<file path="config.mk">
export PLATFORM = asap7
export DESIGN_NAME = mux_seq_n
export DESIGN_NICKNAME = d
export VERILOG_FILES = /design/src/rtl/mux_seq_n.sv
export SDC_FILE = /design/constraint.sdc
export NUM_CORES = 1
export LEC_CHECK = 0
export ABC_AREA = 1
export BUFFER_PORTS_ARGS = -buffer_cell BUFx4_ASAP7_75t_R
export CAP_MARGIN = 25
export CORE_UTILIZATION = 40
export CORNER = BC
export DETAILED_ROUTE_END_ITERATION = 16
export SYNTH_ARGS = -nofsm -noshare
export SYNTH_HDL_FRONTEND = slang
export SYNTH_SLANG_ARGS = --single-unit
</file>
<file path="constraint.sdc">
# times in ps, capacitances in fF
create_clock -name clk -period 230 [get_ports clk]
set_input_delay 69 -clock clk [delete_from_list [all_inputs] [get_ports clk]]
set_output_delay 69 -clock clk [all_outputs]
set_load 1 [all_outputs]
</file>
<file path="src/rtl/mux_seq_n.sv">
// mux_seq_n: registered N:1 word selector with valid/ready on both sides.
//   mode=0 (direct): one selected lane per transaction.
//   mode=1 (sweep) : capture every lane, then emit lanes s..CHANNELS-1 in
//                    ascending order, one word per output beat.
// A select at or above CHANNELS gives a single zero word with last=1.
// Optional build macro MUX_SEQ_PARITY_EN adds the registered even-parity
// output 'par' alongside r.
//
// Handshake: an input transfer (accept) happens on a rising edge where
// in_valid & in_ready. An output transfer (beat) happens on a rising edge
// where out_valid & out_ready. While out_valid=1 and out_ready=0, the
// outputs r/lane/last (and par) stay frozen.
module mux_seq_n #(
   parameter int WIDTH    = 16,
   parameter int CHANNELS = 4,
   parameter int SEL_W    = 2
) (
   input  logic                      clk,
   input  logic                      reset,
   input  logic [CHANNELS*WIDTH-1:0] d,
   input  logic [SEL_W-1:0]          s,
   input  logic                      mode,
   input  logic                      in_valid,
   output logic                      in_ready,
   output logic [WIDTH-1:0]          r,
   output logic                      out_valid,
   input  logic                      out_ready,
   output logic                      last,
   output logic [SEL_W-1:0]          lane,
`ifdef MUX_SEQ_PARITY_EN
   output logic                      par,
`endif
   output logic [1:0]                state_dbg
);

   typedef enum logic [1:0] {
      IDLE  = 2'd0,
      HOLD  = 2'd1,
      SWEEP = 2'd2
   } state_t;

   localparam logic [SEL_W:0]   CH_EXT    = (SEL_W+1)'(CHANNELS);
   localparam logic [SEL_W-1:0] LAST_LANE = SEL_W'(CHANNELS - 1);

   state_t                    state;
   logic [CHANNELS*WIDTH-1:0] buf_q;

   logic                      accept;
   logic                      beat;
   logic                      s_in_range;
   logic [WIDTH-1:0]          load_word;
   logic [SEL_W-1:0]          next_lane;
   logic [WIDTH-1:0]          sweep_word;

   // Lane extraction that never indexes past the last real lane.
   function automatic logic [WIDTH-1:0] pick(
      input logic [CHANNELS*WIDTH-1:0] vec,
      input logic [SEL_W-1:0]          idx
   );
      logic [WIDTH-1:0] res;
      res = '0;
      for (int k = 0; k < CHANNELS; k++) begin
         if (idx == SEL_W'(k)) res = vec[k*WIDTH +: WIDTH];
      end
      return res;
   endfunction

   assign state_dbg  = state;
   assign accept     = in_valid & in_ready;
   assign beat       = out_valid & out_ready;
   assign s_in_range = ({1'b0, s} < CH_EXT);
   assign load_word  = s_in_range ? pick(d, s) : '0;
   assign next_lane  = lane + 1'b1;
   assign sweep_word = pick(buf_q, next_lane);

   // Upstream may load only when the current output word is the final one
   // and is leaving this cycle (or nothing is pending at all).
   always_comb begin
      in_ready = 1'b0;
      if (!reset) begin
         case (state)
            IDLE:    in_ready = 1'b1;
            HOLD:    in_ready = out_ready;
            SWEEP:   in_ready = out_ready & last;
            default: in_ready = 1'b0;
         endcase
      end
   end

   // Transaction FSM plus all registered outputs.
   always_ff @(posedge clk or posedge reset) begin
      if (reset) begin
         state     <= IDLE;
         r         <= '0;
         out_valid <= 1'b0;
         last      <= 1'b0;
         lane      <= '0;
         buf_q     <= '0;
`ifdef MUX_SEQ_PARITY_EN
         par       <= 1'b0;
`endif
      end else if (accept) begin
         // New transaction; also covers the final beat of the previous one.
         r         <= load_word;
         lane      <= s;
         out_valid <= 1'b1;
`ifdef MUX_SEQ_PARITY_EN
         par       <= ^load_word;
`endif
         if (mode && s_in_range) begin
            buf_q <= d;
            last  <= (s == LAST_LANE);
            state <= SWEEP;
         end else begin
            last  <= 1'b1;
            state <= HOLD;
         end
      end else if (beat) begin
         if (last) begin
            // r and lane deliberately keep their final values.
            out_valid <= 1'b0;
            last      <= 1'b0;
            state     <= IDLE;
         end else begin
            lane <= next_lane;
            r    <= sweep_word;
            last <= (next_lane == LAST_LANE);
`ifdef MUX_SEQ_PARITY_EN
            par  <= ^sweep_word;
`endif
         end
      end
   end

endmodule

</file>
<file path="asap7_excerpts/config.mk">
# From asap7/config.mk (excerpt)
# A value set with ?= is a default, which the design's own settings replace.
export DONT_USE_CELLS          = *x1p*_ASAP7* *xp*_ASAP7*
export DONT_USE_CELLS          += SDF* ICG*
export PLACE_DENSITY ?= 0.60
export MIN_ROUTING_LAYER       ?= M2
export MIN_CLK_ROUTING_LAYER   ?= M4
export MAX_ROUTING_LAYER       ?= M7
</file>
<file path="asap7_excerpts/tech.lef">
# From asap7/lef/asap7_tech_1x_201209.lef (excerpt)
LAYER M1
  TYPE ROUTING ;
  DIRECTION VERTICAL ;
  PITCH 0.036 ;
  WIDTH 0.018 ;
END M1
LAYER M2
  TYPE ROUTING ;
  DIRECTION HORIZONTAL ;
  WIDTH 0.018 ;
  PITCH 0.045 0.036 ;
END M2
LAYER M3
  TYPE ROUTING ;
  DIRECTION VERTICAL ;
  PITCH 0.036 ;
  WIDTH 0.018 ;
END M3
LAYER M4
  TYPE ROUTING ;
  DIRECTION HORIZONTAL ;
  PITCH 0.048 ;
  WIDTH 0.024 ;
END M4
LAYER M5
  TYPE ROUTING ;
  DIRECTION VERTICAL ;
  PITCH 0.048 ;
  WIDTH 0.024 ;
END M5
LAYER M6
  TYPE ROUTING ;
  DIRECTION HORIZONTAL ;
  PITCH 0.064 ;
  WIDTH 0.032 ;
END M6
LAYER M7
  TYPE ROUTING ;
  DIRECTION VERTICAL ;
  PITCH 0.064 ;
  WIDTH 0.032 ;
  TYPE ROUTING ;
  DIRECTION VERTICAL ;
END M7
# From asap7/lef/asap7sc7p5t_28_R_1x_220121a.lef (excerpt)
SITE asap7sc7p5t
  CLASS CORE ;
  SIZE 0.054 BY 0.270 ;
END asap7sc7p5t
</file>
<file path="asap7_excerpts/setRC.tcl">
# From asap7/setRC.tcl (excerpt)
# kohm/um and fF/um, for estimates until the routed wires are extracted.
set_layer_rc -layer M2 -resistance 4.62311E-02 -capacitance 1.84542E-01
set_layer_rc -layer M3 -resistance 3.63251E-02 -capacitance 1.53955E-01
set_layer_rc -layer M4 -resistance 2.03083E-02 -capacitance 1.89434E-01
set_layer_rc -layer M5 -resistance 1.93005E-02 -capacitance 1.71593E-01
set_layer_rc -layer M6 -resistance 1.18619E-02 -capacitance 1.76146E-01
set_layer_rc -layer M7 -resistance 1.25311E-02 -capacitance 1.47030E-01
set_wire_rc -signal -resistance 3.23151E-02 -capacitance 1.73323E-01
set_wire_rc -clock -resistance 5.13971E-02 -capacitance 1.44549E-01
</file>
<file path="asap7_excerpts/cells.lib">
/* Parts of the Liberty data used for synthesis and timing (excerpt, values as in the source). It
   holds, for a selection of cell families, the type with the most instances after synthesis (run
   1). Some cells of the worst setup path after synthesis (run 1) are included. Some of that path's
   arcs have their delay table, in full. Where several tables fit an arc's edges, the slowest sets
   its delay; tables that set no delay on this path are left out. Units and nominal conditions, the
   same in each file, are given once. Everything else is left out. */
/* asap7/lib/NLDM/asap7sc7p5t_INVBUF_RVT_FF_nldm_220122.lib.gz */
library (asap7sc7p5t_INVBUF_RVT_FF_nldm_211120) {
  delay_model : table_lookup;
  capacitive_load_unit (1,ff);
  leakage_power_unit : "1pW";
  time_unit : "1ps";
  voltage_unit : "1V";
  input_threshold_pct_fall : 50;
  input_threshold_pct_rise : 50;
  nom_temperature : 0;
  nom_voltage : 0.77;
  output_threshold_pct_fall : 50;
  output_threshold_pct_rise : 50;
  slew_lower_threshold_pct_fall : 10;
  slew_lower_threshold_pct_rise : 10;
  slew_upper_threshold_pct_fall : 90;
  slew_upper_threshold_pct_rise : 90;
  operating_conditions (PVT_0P77V_0C) {
    process : 1;
    temperature : 0;
    voltage : 0.77;
  }
  lu_table_template (delay_template_7x7_x1) {
    variable_1 : input_net_transition;
    variable_2 : total_output_net_capacitance;
  }
  cell (INVx1_ASAP7_75t_R) {
    area : 0.04374;
    pin (Y) {
      direction : output;
      function : "!A";
      timing () {
        related_pin : "A";
        timing_sense : negative_unate;
        timing_type : combinational;
        cell_fall (delay_template_7x7_x1) {
          index_1 ("5, 10, 20, 40, 80, 160, 320");
          index_2 ("0.72, 1.44, 2.88, 5.76, 11.52, 23.04, 46.08");
          values ( \
            "4.69356, 6.37879, 9.72935, 16.3992, 29.7051, 56.2699, 109.458", \
            "5.91043, 7.93671, 11.3697, 17.9746, 31.2557, 57.8164, 110.967", \
            "7.4414, 10.1602, 14.3589, 21.2492, 34.4354, 61.0358, 114.182", \
            "9.35102, 13.0167, 18.6943, 27.2499, 40.9069, 67.4718, 120.526", \
            "11.6061, 16.525, 24.021, 35.6269, 53.035, 80.1167, 133.667", \
            "14.0438, 20.6049, 30.6629, 45.8437, 69.4384, 104.651, 159.314", \
            "15.9662, 24.7547, 38.2493, 58.9832, 90.5531, 137.12, 207.424" \
          );
        }
      }
    }
    pin (A) {
      direction : input;
      capacitance : 0.683716;
      rise_capacitance : 0.683678;
      fall_capacitance : 0.683716;
    }
  }
}
/* asap7/lib/NLDM/asap7sc7p5t_OA_RVT_FF_nldm_211120.lib.gz */
library (asap7sc7p5t_OA_RVT_FF_nldm_211120) {
  lu_table_template (delay_template_7x7_x1) {
    variable_1 : input_net_transition;
    variable_2 : total_output_net_capacitance;
  }
  cell (OAI21x1_ASAP7_75t_R) {
    area : 0.11664;
    leakage_power () {
      value : 91.5746;
    }
    pin (Y) {
      direction : output;
      function : "(!A1 * !A2) + (!B)";
      timing () {
        related_pin : "B";
        timing_sense : negative_unate;
        timing_type : combinational;
        when : "(!A1 * A2)";
        cell_fall (delay_template_7x7_x1) {
          index_1 ("5, 10, 20, 40, 80, 160, 320");
          index_2 ("0.72, 1.44, 2.88, 5.76, 11.52, 23.04, 46.08");
          values ( \
            "6.41503, 7.94793, 10.8912, 16.7177, 28.2227, 51.147, 97.0031", \
            "7.78411, 9.36725, 12.2977, 18.1639, 29.6751, 52.5956, 98.4508", \
            "9.66994, 11.7389, 15.2334, 21.1872, 32.652, 55.5896, 101.466", \
            "12.1052, 14.8063, 19.3571, 26.8192, 38.8282, 61.7045, 107.501", \
            "15.1958, 18.5703, 24.6103, 34.2527, 49.8587, 74.4561, 119.809", \
            "19.0765, 23.6156, 31.3625, 44.044, 64.2325, 95.8091, 145.462", \
            "23.9002, 29.6323, 39.6863, 56.1053, 82.5741, 124.173, 187.561" \
          );
        }
      }
    }
    pin (A1) {
      direction : input;
      capacitance : 1.23921;
      rise_capacitance : 1.23921;
      fall_capacitance : 1.22492;
    }
    pin (A2) {
      direction : input;
      capacitance : 1.07892;
      rise_capacitance : 1.07761;
      fall_capacitance : 1.07892;
    }
    pin (B) {
      direction : input;
      capacitance : 1.37889;
      rise_capacitance : 1.37827;
      fall_capacitance : 1.37889;
    }
  }
}
/* asap7/lib/NLDM/asap7sc7p5t_SIMPLE_RVT_FF_nldm_211120.lib.gz */
library (asap7sc7p5t_SIMPLE_RVT_FF_nldm_250407) {
  lu_table_template (delay_template_7x7) {
    variable_1 : input_net_transition;
    variable_2 : total_output_net_capacitance;
  }
  cell (NAND2x1_ASAP7_75t_R) {
    area : 0.08748;
    pin (Y) {
      direction : output;
      function : "(!A) + (!B)";
      timing () {
        related_pin : "B";
        timing_sense : negative_unate;
        timing_type : combinational;
        cell_rise (delay_template_7x7) {
          index_1 ("5, 10, 20, 40, 80, 160, 320");
          index_2 ("0.72, 1.44, 2.88, 5.76, 11.52, 23.04, 46.08");
          values ( \
            "6.22961, 8.31209, 12.2772, 19.9626, 35.14, 65.3641, 125.764", \
            "7.80387, 9.91639, 13.8902, 21.6295, 36.8554, 67.1283, 127.512", \
            "10.0462, 12.84, 17.2648, 25.0184, 40.2995, 70.6058, 131.058", \
            "13.3297, 16.99, 22.7989, 31.8865, 47.2529, 77.6117, 138.115", \
            "18.2496, 23.0692, 30.6842, 42.7136, 61.0688, 91.7357, 152.261", \
            "25.8527, 32.0535, 42.1948, 58.0262, 82.2779, 119.461, 180.477", \
            "38.1517, 46.3585, 59.5284, 80.5217, 112.785, 161.697, 236.168" \
          );
        }
      }
    }
    pin (A) {
      direction : input;
      capacitance : 1.07898;
      rise_capacitance : 1.07898;
      fall_capacitance : 1.04531;
    }
    pin (B) {
      direction : input;
      capacitance : 1.08055;
      rise_capacitance : 1.07894;
      fall_capacitance : 1.08055;
    }
  }
  cell (NOR2x1_ASAP7_75t_R) {
    area : 0.08748;
    cell_leakage_power : 45.8729;
    leakage_power () {
      value : 45.8729;
    }
    pin (Y) {
      direction : output;
      function : "(!A * !B)";
    }
    pin (A) {
      direction : input;
      capacitance : 1.08944;
      rise_capacitance : 1.05275;
      fall_capacitance : 1.08944;
    }
    pin (B) {
      direction : input;
      capacitance : 1.10419;
      rise_capacitance : 1.10419;
      fall_capacitance : 1.10223;
    }
  }
}
/* asap7/lib/NLDM/asap7sc7p5t_SEQ_RVT_FF_nldm_220123.lib */
library (asap7sc7p5t_SEQ_RVT_FF_nldm_220123) {
  cell (DFFASRHQNx1_ASAP7_75t_R) {
    area : 0.37908;
    leakage_power () {
      value : 190.671;
    }
    pin (QN) {
      direction : output;
      function : "IQN";
    }
    pin (CLK) {
      direction : input;
      capacitance : 0.503152;
      rise_capacitance : 0.503152;
      fall_capacitance : 0.502958;
    }
    pin (D) {
      direction : input;
      capacitance : 0.623429;
      rise_capacitance : 0.623429;
      fall_capacitance : 0.620511;
    }
    pin (RESETN) {
      direction : input;
      capacitance : 0.802909;
      rise_capacitance : 0.802909;
      fall_capacitance : 0.800303;
    }
    pin (SETN) {
      direction : input;
      capacitance : 1.16446;
      rise_capacitance : 1.16211;
      fall_capacitance : 1.16446;
    }
    ff (IQN,IQNN) {
      clear : "!SETN";
      clocked_on : "CLK";
      next_state : "!D";
      preset : "!RESETN";
    }
  }
}
</file>
# The excerpt's cells in the synthesized netlist (run 1)
# synth_cells_by_type
cell_type,n,total_area_um2
DFFASRHQNx1,86,32.601
OAI21x1,81,9.448
NOR2x1,80,6.998
NAND2x1,68,5.949
INVx1,62,2.712
other types (17),191,20.806
total,568,78.513

# Cell delays on the worst setup path before layout (run 1)
# Ideal clock, no wire load.
# synth_launch
path_kind,input to register
port_arrival_ps,69.0
# synth_arcs
cell_type,pins,edge_in_out,in_slew_ps,fanout,output_load_fF,arc_delay_ps,out_arrival_ps
BUFx2,A -> Y,fall -> fall,0.0,5,3.97,15.4,84.4
NAND2x1,A -> Y,fall -> rise,13.0,4,3.75,18.7,103.1
INVx1,A -> Y,rise -> fall,28.0,5,5.02,21.7,124.8
BUFx3,A -> Y,fall -> fall,29.5,10,10.81,27.7,152.5
NAND2x1,B -> Y,fall -> rise,21.3,1,1.38,12.9,165.4
OAI21x1,B -> Y,rise -> fall,14.5,1,1.05,9.4,174.8
NAND2x1,A -> Y,fall -> rise,11.3,1,1.08,10.8,185.6
NAND2x1,B -> Y,rise -> fall,12.5,1,1.09,7.6,193.2
AOI21x1,A2 -> Y,fall -> rise,9.5,1,0.62,8.4,201.6
# synth_capture
arrival_ps,201.6
t_required_ps,214.8
slack_ps,13.3

==> results.txt, run 1 <==
The share of the cycle needed by the critical path after routing is 98.5%. The area of the placeable core is roughly 190 sq um. The maximum clock rate came out at ~4.4 GHz. The pre-CTS worst setup slack is roughly 2.8 ps. The share of synthesized area occupied by flip-flops and latches came out at 41.5%. The die extent in y is 16.0 um. TritonCTS built the clock tree. The largest fanout on the critical path is 3. After detailed routing, the average wire length per cell comes to ~2.1 um.

The post-synthesis cell type count came out at 22. The aggregate negative setup slack came out at 0 ps. The most critical setup path has its endpoint at in_ready. Walking the worst path, the cells encountered are NAND2x1, AOI21x1, NAND2x1, INVx1, BUFx4f. The signed area change from the synthesized netlist to the final layout is 24.3%. The first-pass GRT wire length is 2860 um.

The placer's final routability congestion estimate is between 0.5 and 0.6. The startpoint of the worst-slack reg-to-reg timing path is last. The register bit total from synthesis came out at 86.

The initial cell density of the core came out at roughly 40%. The worst register-to-register path has a setup slack of between 20 and 25 ps. The number of antenna diodes in the final layout is 0. The largest net degree at the start of global routing is a little under 90. The setup skew after layout came out at 3.92 ps. Setup violations remaining at the end of the flow were counted as 0.

The flow ran to the end, and the final reports show no timing, DRC or antenna violations. The leakage power summed over all cells came out at 0.0468 uW. The routed layout has 5791 vias. Global routing used 20.5% of the available M2 tracks. The total clock buffers created by CTS is 9. By startpoint and endpoint, the worst setup path is classified as reg -> out. The total number of nets in the final design came out at 834. The antenna violation net count after detailed routing is 0. The count of unresolved DRC violations after routing is 0. The overall die area is around 260 sq um. Cells fill approximately half of the core in the end. For this design, the slowest cell found on the critical path is DFFASRHQNx1.

The clock tree root buffer cell is BUFx4. The total number of H-tree levels came out at 3. The number of violations of the max-capacitance limit came out at 0.

The maximum single-stage delay on the critical path came out at 53 ps. The average via count per standard cell is 6.66. The final number of max-transition violations is 0. For this design the top-level I/O count stands at 94. After detailed routing, the total wire length is roughly 1800 um. Setup slack closes at 3.41 ps. The minimum clock period is ~230 ps.

The actual transition at the worst max-transition pin is ~210 ps. For the worst setup path, the data arrival time is 158 ps. Summing every instance area after synthesis gives roughly 79 sq um. The busiest layer in global routing is M2. Setup repair after global routing could not meet its margin everywhere. The number of port buffers came out at 93. The most critical setup path has its startpoint at state_dbg[1]. For this design, the CTS-stage hold fixing added 0 buffers. The DRC marker count from the first detailed-route iteration came out at about 130.

The hold slack is between 30 and 40 ps. The final hold violation count is 0. The class of the most critical hold timing path is in -> async. In this run the critical register-to-register path is captured at buf_q[3]. The worst pin sits at a relative slew slack of between 30% and 40%. The maximum resistive drop on vdd came out at roughly 0.0084 V. The initialized floorplan defines 51 standard-cell rows. Among the stages of the critical path, the cell type that occurs most often is NAND2x1. Global routing consumed, on the M3 layer, 17.5% of the routing resources. The HPWL after detailed placement is 1320 um. The post-route netlist has approximately a quarter of its cells at a drive strength greater than 1. The number of warnings issued by yosys came out at 1. STA classifies the critical path startpoint as a register.

The required time of the critical path is 161 ps. The worst-case clock buffer depth is 2. The via count of the first global-routing pass was 5549.

For this run, the total global-route usage over all layers was measured as around 8.8%. Global routing used between 1.5 and 2% of the available M4 tracks. The total congestion overflow after global routing is 0. The mean area per synthesized cell is approximately 0.14 sq um. Clock-pin slew was measured on the worst setup and hold paths at ~21 ps. The post-synthesis cell count came out at 568. The insertion delay of the later-clocked pin in the worst-skew pair is 50 ps. The number of cell instances on the worst register-to-register path came out at 10.

The die width came out at roughly 16 um. The worst setup path is captured at an output port. The first-pass detailed-route iteration total came out at 3. The number of clock sinks came out at 86. The overall power after layout is about 3300 uW. The total power per unit cell area is around 34000 nW/um^2.
[Yosys cell counts, drive strengths merged]
master     number  share of area (%)
AND2           11                1.2
AND3            3               0.33
AO21           38                4.2
AOI21          49                7.3
BUF            37                4.4
DFFASRHQN      86                 42
INV            68                3.9
NAND2          74                8.7
NAND3           2               0.58
NOR2           80                8.9
OA21            2               0.26
OAI21          81                 12
OAI22          34                6.3
OR2             2               0.22
TIEHI           1              0.056
[state kept, by name, indices dropped and copies added, names as in the netlist]
name	count
r	16
buf_q	64
last	1
out_valid	1
lane	2
state_dbg	2
[critical path: cells and delay by family, from the launching register on]
kind                   cells  cell delay [ps]
and+or+nand+nor            2               25
buffers and inverters      2               20
DFF                        1               53
AOI/OAI and AO/OA          1               11
[worst min-delay path by stage]
stage | startpoint | endpoint | slack (ps) | cells after the start
2_1_floorplan | buf_q[37] | buf_q[37] | 38 | 1
3_3_place_gp | buf_q[37] | buf_q[37] | 40 | 1
3_5_place_dp | buf_q[37] | buf_q[37] | 40 | 1
4_1_cts | d[40] | buf_q[40] | 34 | 3
5_1_grt | d[22] | buf_q[22] | 33 | 3
6_report | reset | out_valid | 35 | 3
[where the power goes]
group / internal, uW / total (uW) / switching, uW
Combinational: 754 / 1700 / 946
Sequential: 987 / 1210 / 226
Clock: 172 / 379 / 206
Total: 1910 / 3290 / 1380
[layout by cell type (no fill, tap or decap)]
cell type,n
BUFx4,101
DFFASRHQNx1,86
TIEHIx1,86
OAI21x1,81
NOR2x1,80
NAND2x1,68
INVx1,61
AOI21x1,49
AO21x1,38
OAI22x1,34
BUFx3,31
BUFx6f,12
AND2x2,11
NAND2x2,6
INVx2,5
INVx3,3
AND3x1,3
INVx4,3
OR2x2,2
OA21x2,2
BUFx8,2
NAND3x2,1
NAND3x1,1
BUFx12,1
BUFx4f,1
[layout make-up]
class,instances,area (sq um)
Timing Repair Buffer,136,14.0
Multi-Input combinational cell,376,39.3
Inverter,68,3.11
Tap cell,102,2.97
Sequential cell,86,32.6
Tie cell,86,3.76
Clock buffer,12,1.50
Clock inverter,4,0.335
Fill cell,1062,94.3
[routing by layer]
layer,wire (um),part of all wire (%),vias to the layer above
M7,0,0,-
M6,0,0,0
M5,78,4.3,0
M4,162,8.9,70
M3,879,48,339
M2,703,39,3235
M1,-,-,2147
[metrics by stage]
stage / cell area [sq um] / std cells
final: 97.6 / 870
after global routing: 97.6 / 870
after CTS: 97.2 / 866
after detailed placement: 94.9 / 845
after global placement: 94.9 / 845
after floorplan: 82.2 / 653
[cell families after synthesis]
| kind of cell | count (synthesis) | synth area share (%) |
|---|---|---|
| AND/OR/NAND/NOR | 172 | 20.0 |
| AO/OA/AOI/OAI | 204 | 30.1 |
| flip-flops | 86 | 41.5 |
| buffers and inverters | 105 | 8.34 |
| other | 1 | 0.0557 |
[what timing repair did]
| item | 4_1_cts | 5_1_grt |
|---|---|---|
| setup buffers | 5 | 4 |
| setup endpoints to repair | 1 | 2 |
| gates resized for setup | 1 | 0 |
| pin swaps | 5 | 5 |
| hold endpoints to repair | 0 | 0 |
Power figures use the tool's default switching activity.
==> run 2: changes to the inputs <==
Settings changed: ABC_AREA 1 to default, MAX_ROUTING_LAYER from default to M5, TNS_END_PERCENT from default to 100.
==> results.txt, run 2 <==
The number of port buffers came out at 93 (unchanged). Largest cells by area after synthesis: DFFASRHQNx1, OA211x2, OA21x2 (was DFFASRHQNx1, OAI21x1, NOR2x1). The number of violations of the max-capacitance limit is 0 (unchanged).

The final number of max-transition violations is 0 (unchanged). Commonest cells after routing, fill and taps aside: INVx1, BUFx4, DFFASRHQNx1, TIEHIx1, OA21x2 (was BUFx4, DFFASRHQNx1, TIEHIx1). The average via count per standard cell came out at 7.38 (was 6.66). The clock tree root buffer cell was BUFx4 (unchanged). The number of antenna diodes came to 0 (unchanged).

The count of unresolved DRC violations after routing came out at 0 (unchanged). The number of I/O pins is 94 (unchanged). The remaining max-slew budget at the tightest pin was 56.4% (was 33.8%). The critical path's slowest cell was DFFASRHQNx1 (unchanged). The total power per unit cell area came to 33800 nW/um^2 (was 33700 nW/um^2). The setup skew after layout was 2.93 ps (was 3.92 ps). The actual transition at the worst max-transition pin came out at 140 ps (was 212 ps). The leakage power summed over all cells came to 0.0486 uW (was 0.0468 uW). The overall die area came out at 256 sq um (about the same).

The area of placed instances came out at 92.9 sq um (was 94.9 sq um). The worst-case clock buffer depth is 2 (unchanged). The fraction of synthesis flops using an asynchronous set or reset pin was 100% (unchanged). The endpoint kind of the worst setup timing path was an output port (unchanged). List of cells traversed by the critical path: OA21x2, AO31x2, AND2x4, BUFx6f (was NAND2x1, AOI21x1, NAND2x1, INVx1, BUFx4f). The largest fanout on the critical path is 2 (was 3). The total number of H-tree levels came out at 3 (unchanged). The signed area change from the synthesized netlist to the final layout is 20.8% (was 24.3%). The post-route standard cell area excluding fillers is 94.9 sq um (was 97.6 sq um). The total number of nets in the final design is 834 (unchanged).

The nature of the critical path startpoint is a register (unchanged). The share of synthesized area occupied by flip-flops and latches is 41.5% (about the same). The number of clock sinks came to 86 (unchanged). The initial cell density of the core is 40.9% (about the same). The placer's final routability congestion estimate is 0.676 (was 0.562). Unrepaired setup endpoints after global routing: yes (unchanged). The TritonCTS clock tree was done (unchanged).

The routed wire length came out at 2100 um (was 1830 um). The most common flop cell mapped by yosys is DFFASRHQNx1 (unchanged). The first-pass detailed-route iteration total came out at 4 (was 3). The maximum resistive drop on vdd is 0.00682 V (was 0.00844 V). The overall routing resource usage is 12.7% (was 8.81%).

The vias after detailed routing is 6402 (was 5791). The detailed placement HPWL is 1440 um (was 1320 um). Outcome: finished, violations left (was finished clean). The share of post-route cells with drive strength above 1 came out at 37.2% (was 23.6%). The worst setup path category is reg -> out (unchanged).

The setup-violating endpoint count in the final report came out at 1 (was 0). Registers with the highest flip-flop counts: buf_q: 64 flops, r: 16 flops (unchanged). The final standard cell count with taps included and fillers excluded is 868 (was 870). The number of instances in the placed design is 849 (was 845). The total congestion overflow after global routing was 0 (unchanged).

The DRC marker count from the first detailed-route iteration came out at 174 (was 125). The pre-CTS worst setup slack came out at 0.316 ps (was 2.79 ps). The routed wirelength normalized by instance count was 2.42 um (was 2.10 um).

The final setup slack of the worst path is -1.05 ps (was 3.41 ps). The cell with the most instances after synthesis was INVx1 (was DFFASRHQNx1). The class of the most critical hold timing path is in -> async (unchanged).

The first-pass GRT wire length came out at 3170 um (was 2860 um). The largest area contributor in the synthesized netlist was DFFASRHQNx1 (unchanged). Most common library cells after synthesis: INVx1, DFFASRHQNx1, OA21x2, NAND2x1 (was DFFASRHQNx1, OAI21x1, NOR2x1, NAND2x1, INVx1). The via count of the first global-routing pass is 5639 (was 5549). The family with the most delay on the worst path is flip-flops (unchanged). The total M3 wirelength after detailed routing is 969 um (was 879 um). The checks that failed: negative setup slack. The area of the placeable core came out at 192 sq um (unchanged).

The maximum clock rate came out at 4.33 GHz (was 4.41 GHz). The post-synthesis cell count is 598 (was 568). The die width is 16.0 um (about the same). The share of the cycle needed by the critical path after routing is 100% (was 98.5%). The required time of the critical path was 161 ps (about the same). The flip-flop count of the largest register after layout was 64 (unchanged). The overall power after layout came to 3210 uW (was 3290 uW). The total clock buffers created by CTS came out at 9 (unchanged).

The number of buffer and inverter instances along the worst setup path is 1 (was 2). The antenna violation net count after detailed routing came to 0 (unchanged). The post-synthesis cell type count is 30 (was 22). The clock transition at the registers of the reported paths came out at 19 ps (was 21 ps). The mean area per synthesized cell came out at 0.131 sq um (was 0.138 sq um). The largest net degree at the start of global routing was 57 (was 87).

The number of buffers inserted for hold repair after clock tree synthesis was 0 (unchanged). The register bit total from synthesis came out at 86 (unchanged). The share of Yosys cell area claimed by the top area cell type came to 41.5% (about the same). The register bank with the most flops is buf_q (unchanged).

The minimum clock period is 231 ps (was 227 ps). The number of warnings issued by yosys is 1 (unchanged). The M2 wire length is 847 um (was 703 um). The combined area of all synthesized cells came to 78.5 sq um (about the same). The data arrival time of the critical path came out at 162 ps (was 158 ps). The number of standard-cell rows in the floorplan is 51 (unchanged). The detailed-routed wire length on M4 is 199 um (was 162 um). The final hold violation count is 0 (unchanged). The die extent in y came out at 16.0 um (about the same).

The insertion delay of the later-clocked pin in the worst-skew pair came out at 48 ps (was 50 ps). The maximum single-stage delay on the critical path is 46 ps (was 53 ps).
==> run 2: kinds of logic after synthesis <==
kind of cell	count (synthesis)	share of synthesized area (%)
compound gates	174	25.0
simple gates	174	20.8
buf+inv	161	12.2
flops	86	41.5
xor+xnor	2	0.408
other cells	1	0.0557
==> run 2: worst paths after layout <==
check	start	to	slack, ps	cells past startpoint
worst max-delay path	state_dbg[0]	in_ready	-1	4
worst min-delay path	reset	lane[1]	25	2
worst max register to register	state_dbg[0]	buf_q[12]	30	7
worst min register to register	buf_q[24]	buf_q[24]	40	1
max in group asynchronous	reset	r[5]	129	3
min in group clk	buf_q[24]	buf_q[24]	40	1
==> run 2: power by group <==
part / switching [uW] / leakage [uW] / internal (uW) / total (uW)
sequential: 189 / 0.0105 / 1030 / 1220
clock: 186 / 0.00113 / 146 / 332
combinational: 791 / 0.0370 / 867 / 1660
==> run 2: layout make-up <==
| cell class | count | area [sq um] |
|---|---|---|
| clock buffers | 13 | 1.41 |
| clock inverters | 1 | 0.0729 |
| fillers | 1063 | 97.0 |
| flip-flops and latches | 86 | 32.6 |
| tie cells | 86 | 3.76 |
| well taps | 102 | 2.97 |
| inverters | 106 | 4.77 |
| repair buffers | 124 | 12.9 |
| multi-input cells | 350 | 36.3 |
==> run 2: per-stage QoR <==
stage,utilization [%],hold slack (ps),setup TNS (ps)
final,49.5,24.6,-1.05
after global routing,49.5,21.2,-7.32
after CTS,49.4,22.6,-2.69
after detailed placement,48.4,39.9,0
after global placement,48.4,39.5,0
after floorplan,-,38.5,-4.42
==> run 2: per-layer routing <==
| layer | part of all wire [%] | track usage [%] | vias up |
|---|---|---|---|
| M6 | 0 | - | 0 |
| M4 | 9.5 | 1.56 | 73 |
| M5 | 3.8 | 3.30 | 0 |
| M3 | 46 | 17.9 | 465 |
| M1 | - | - | 2305 |
| M7 | 0 | - | - |
| M2 | 40 | 25.1 | 3559 |
==> run 2: worst register-to-register path: cells and delay by family, from the launching register on <==
family / cells / stage delay [ps]
simple gates: 1 / 24
buf+inv: 3 / 50
compound gates: 3 / 66
flops: 1 / 46
==> run 2: timing repair <==
| action | 4_1_cts | 5_1_grt |
|---|---|---|
| pin swaps | 2 | 0 |
| setup endpoints to repair | 2 | 2 |
| setup buffers | 4 | 1 |
| gates resized for setup | 3 | 0 |
| gates cloned | 0 | 0 |
==> run 3: changes to the inputs <==
Settings changed: CORE_UTILIZATION 40 to 55, PLACE_DENSITY from default to 0.79, SETUP_SLACK_MARGIN from default to 10.0.
Clock period 230 ps to 220 ps, I/O delays scaled along.
==> results.txt, run 3 (synthesis results as in run 2) <==
The via count of the first global-routing pass is 5819 (was 5639). The worst-case clock buffer depth is 2 (unchanged). The net switching component of the power came out at 1220 uW (was 1170 uW). List of cells traversed by the critical path: OA21x2, AO31x2, AND2x4, BUFx6f (unchanged). The overall die area was 195 sq um (was 256 sq um). The antenna violation net count after detailed routing is 0 (unchanged). The pre-CTS worst setup slack is -3.86 ps (was 0.316 ps). The data arrival time of the critical path is 165 ps (was 162 ps).

Registers with the highest flip-flop counts: buf_q: 64 flops, r: 16 flops (unchanged). The minimum setup slack among reg-to-reg paths came to 15 ps (was 30 ps). The initial cell density of the core came out at 56.9% (was 40.9%). The aggregate negative setup slack is -10.8 ps (was -1.05 ps). The TritonCTS clock tree is done (unchanged).

The worst path uses 105% of the clock period. The minimum clock period came out at roughly 230 ps. The detailed placement HPWL came out at 1380 um (was 1440 um). The setup skew after layout is 3.62 ps (was 2.93 ps). The number of standard-cell rows in the floorplan came to 43 (was 51).

The clock tree root buffer cell is BUFx4 (unchanged). The final hold violation count is 0 (unchanged). The number of buffers inserted for hold repair after clock tree synthesis came out at 0 (unchanged). The maximum clock rate is around 4.3 GHz. The remaining max-slew budget at the tightest pin came to 59.7% (was 56.4%). The largest net degree at the start of global routing came out at 51 (was 57). The register bank with the most flops is buf_q (unchanged). The switching part of the total power came out at 35.9% (was 36.4%). The leakage power summed over all cells is 0.0496 uW (was 0.0486 uW). The class of the most critical hold timing path is reg -> reg (was in -> async). The internal power contribution came out at 2180 uW (was 2040 uW). The area of the placeable core is 138 sq um (was 192 sq um). The routed wirelength normalized by instance count is 2.23 um (was 2.42 um). The endpoint kind of the worst setup timing path was an output port (unchanged). Commonest cells after routing, fill and taps aside: INVx1, BUFx4, DFFASRHQNx1, TIEHIx1, OA21x2 (unchanged). The maximum resistive drop on vdd was 0.0104 V (was 0.00682 V). The maximum single-stage delay on the critical path is 47 ps (was 46 ps). The overall routing resource usage is 15.8% (was 12.7%).

The die extent in y is 13.9 um (was 16.0 um). The total power per unit cell area came out at 35700 nW/um^2 (was 33800 nW/um^2). The number of port buffers is 93 (unchanged). The routed wire length was 1920 um (was 2100 um). The nature of the critical path startpoint is a register (unchanged).

The share of post-route cells with drive strength above 1 came out at 37.9% (was 37.2%). The first-pass detailed-route iteration total came out at 4 (unchanged). The sequential power share is 37.5% (was 37.9%). The average via count per standard cell came out at 7.51 (was 7.38). The total number of H-tree levels is 3 (unchanged). The number of violations of the max-capacitance limit came to 0 (unchanged).

The clock power share came out at 11.6% (was 10.4%). The actual transition at the worst max-transition pin is 129 ps (was 140 ps). The area of placed instances was 93.4 sq um (was 92.9 sq um). The worst setup path category is reg -> out (unchanged). The overall power after layout is 3410 uW (was 3210 uW). The total congestion overflow after global routing is 0 (unchanged). The flip-flop count of the largest register after layout is 64 (unchanged). The post-route standard cell area excluding fillers came to 95.6 sq um (was 94.9 sq um).

The number of clock sinks was 86 (unchanged). The critical path's slowest cell is DFFASRHQNx1 (unchanged). The largest fanout on the critical path is 2 (unchanged). The vias after detailed routing is 6466 (was 6402).

The first-pass GRT wire length is 2990 um (was 3170 um). The count of unresolved DRC violations after routing came out at 0 (unchanged). The die width came out at 13.9 um (was 16.0 um). Unrepaired setup endpoints after global routing: yes (unchanged). The DRC marker count from the first detailed-route iteration is 173 (was 174).

The combinational cell fraction of total power is 50.9% (was 51.7%). Outcome: finished, violations left (unchanged). The number of I/O pins came out at 94 (unchanged). The setup-violating endpoint count in the final report was 1 (unchanged). The number of antenna diodes was 0 (unchanged). The final setup slack of the worst path came out at -10.8 ps (was -1.05 ps).

The required time of the critical path came to 154 ps (was 161 ps). The insertion delay of the later-clocked pin in the worst-skew pair is 49 ps (was 48 ps). The clock transition at the registers of the reported paths came out at 21 ps (was 19 ps).

The placer's final routability congestion estimate came out at 0.653 (was 0.676). The signed area change from the synthesized netlist to the final layout is 21.7% (was 20.8%). The total clock buffers created by CTS was 9 (unchanged). The utilization after layout was 69.3% (was 49.5%). The total number of nets in the final design was 841 (was 834). The final number of max-transition violations came to 0 (unchanged).

Violations in the final reports: negative setup slack (unchanged).
## run 3: cell types whose count changed in the layout (fill, tap and decap cells not counted)
cell,change
INVx3,+2
INVx2,-1
CKINVDCx10,+1
BUFx3,+8
BUFx6f,-1
INVx6,-1
BUFx12,+2
BUFx8,-1
## run 3: path summary, 6_finish.rpt
kind                              to  depth (start not counted)    startpoint
hold reg to reg            buf_q[19]                          1     buf_q[19]
min in group asynchronous    lane[0]                          3         reset
setup / recovery            in_ready                          4  state_dbg[0]
hold / removal             buf_q[19]                          1     buf_q[19]
setup reg to reg            buf_q[4]                          7  state_dbg[0]
max in group asynchronous  buf_q[33]                          3         reset
## run 3: through the flow
| step | cells | hold slack, ps |
|---|---|---|
| after floorplan | 683 | 38.5 |
| after global placement | 842 | 39.4 |
| after detailed placement | 842 | 40.2 |
| after CTS | 861 | 40.3 |
| after global routing | 861 | 41.4 |
| final | 861 | 40.0 |
## run 3: critical path: cells and delay by family, from the launching register on
| family | cells | cell delay, ps |
|---|---|---|
| and+or+nand+nor | 1 | 15 |
| AOI/OAI and AO/OA | 2 | 41 |
| DFF | 1 | 47 |
| buffers and inverters | 1 | 11 |
## run 3: metal layers
| metal | wire, um | part of all wire (%) | GRT usage, % | vias to the layer above |
|---|---|---|---|---|
| M1 | - | - | - | 2321 |
| M7 | 0 | 0 | - | - |
| M3 | 883 | 46 | 22.6 | 648 |
| M2 | 676 | 35 | 30.6 | 3427 |
| M4 | 299 | 16 | 3.41 | 70 |
| M5 | 64 | 3.3 | 3.05 | 0 |
| M6 | 0 | 0 | - | 0 |
## run 3: layout make-up
cell class	instances	area, sq um
Inverter	106	5.02
Sequential cell	86	32.6
Timing Repair Buffer	131	13.5
Clock inverter	2	0.146
Multi-Input combinational cell	350	36.3
Clock buffer	14	1.71
Fill cell	735	42.4
Tie cell	86	3.76
Tap cell	86	2.51
## run 3: repair_timing
action,in CTS,in global routing
resized for setup,4,0
setup endpoints to repair,2,2
pin swaps,2,0
setup buffers,3,0
## run 3: power groups by stage
stage / registers [uW] / clock network (uW) / logic, uW
after floorplan: 1280 / 0 / 1370
after global placement: 1290 / 0 / 1670
after detailed placement: 1290 / 0 / 1690
after CTS: 1280 / 395 / 1720
after global routing: 1290 / 411 / 1800
final: 1280 / 396 / 1730
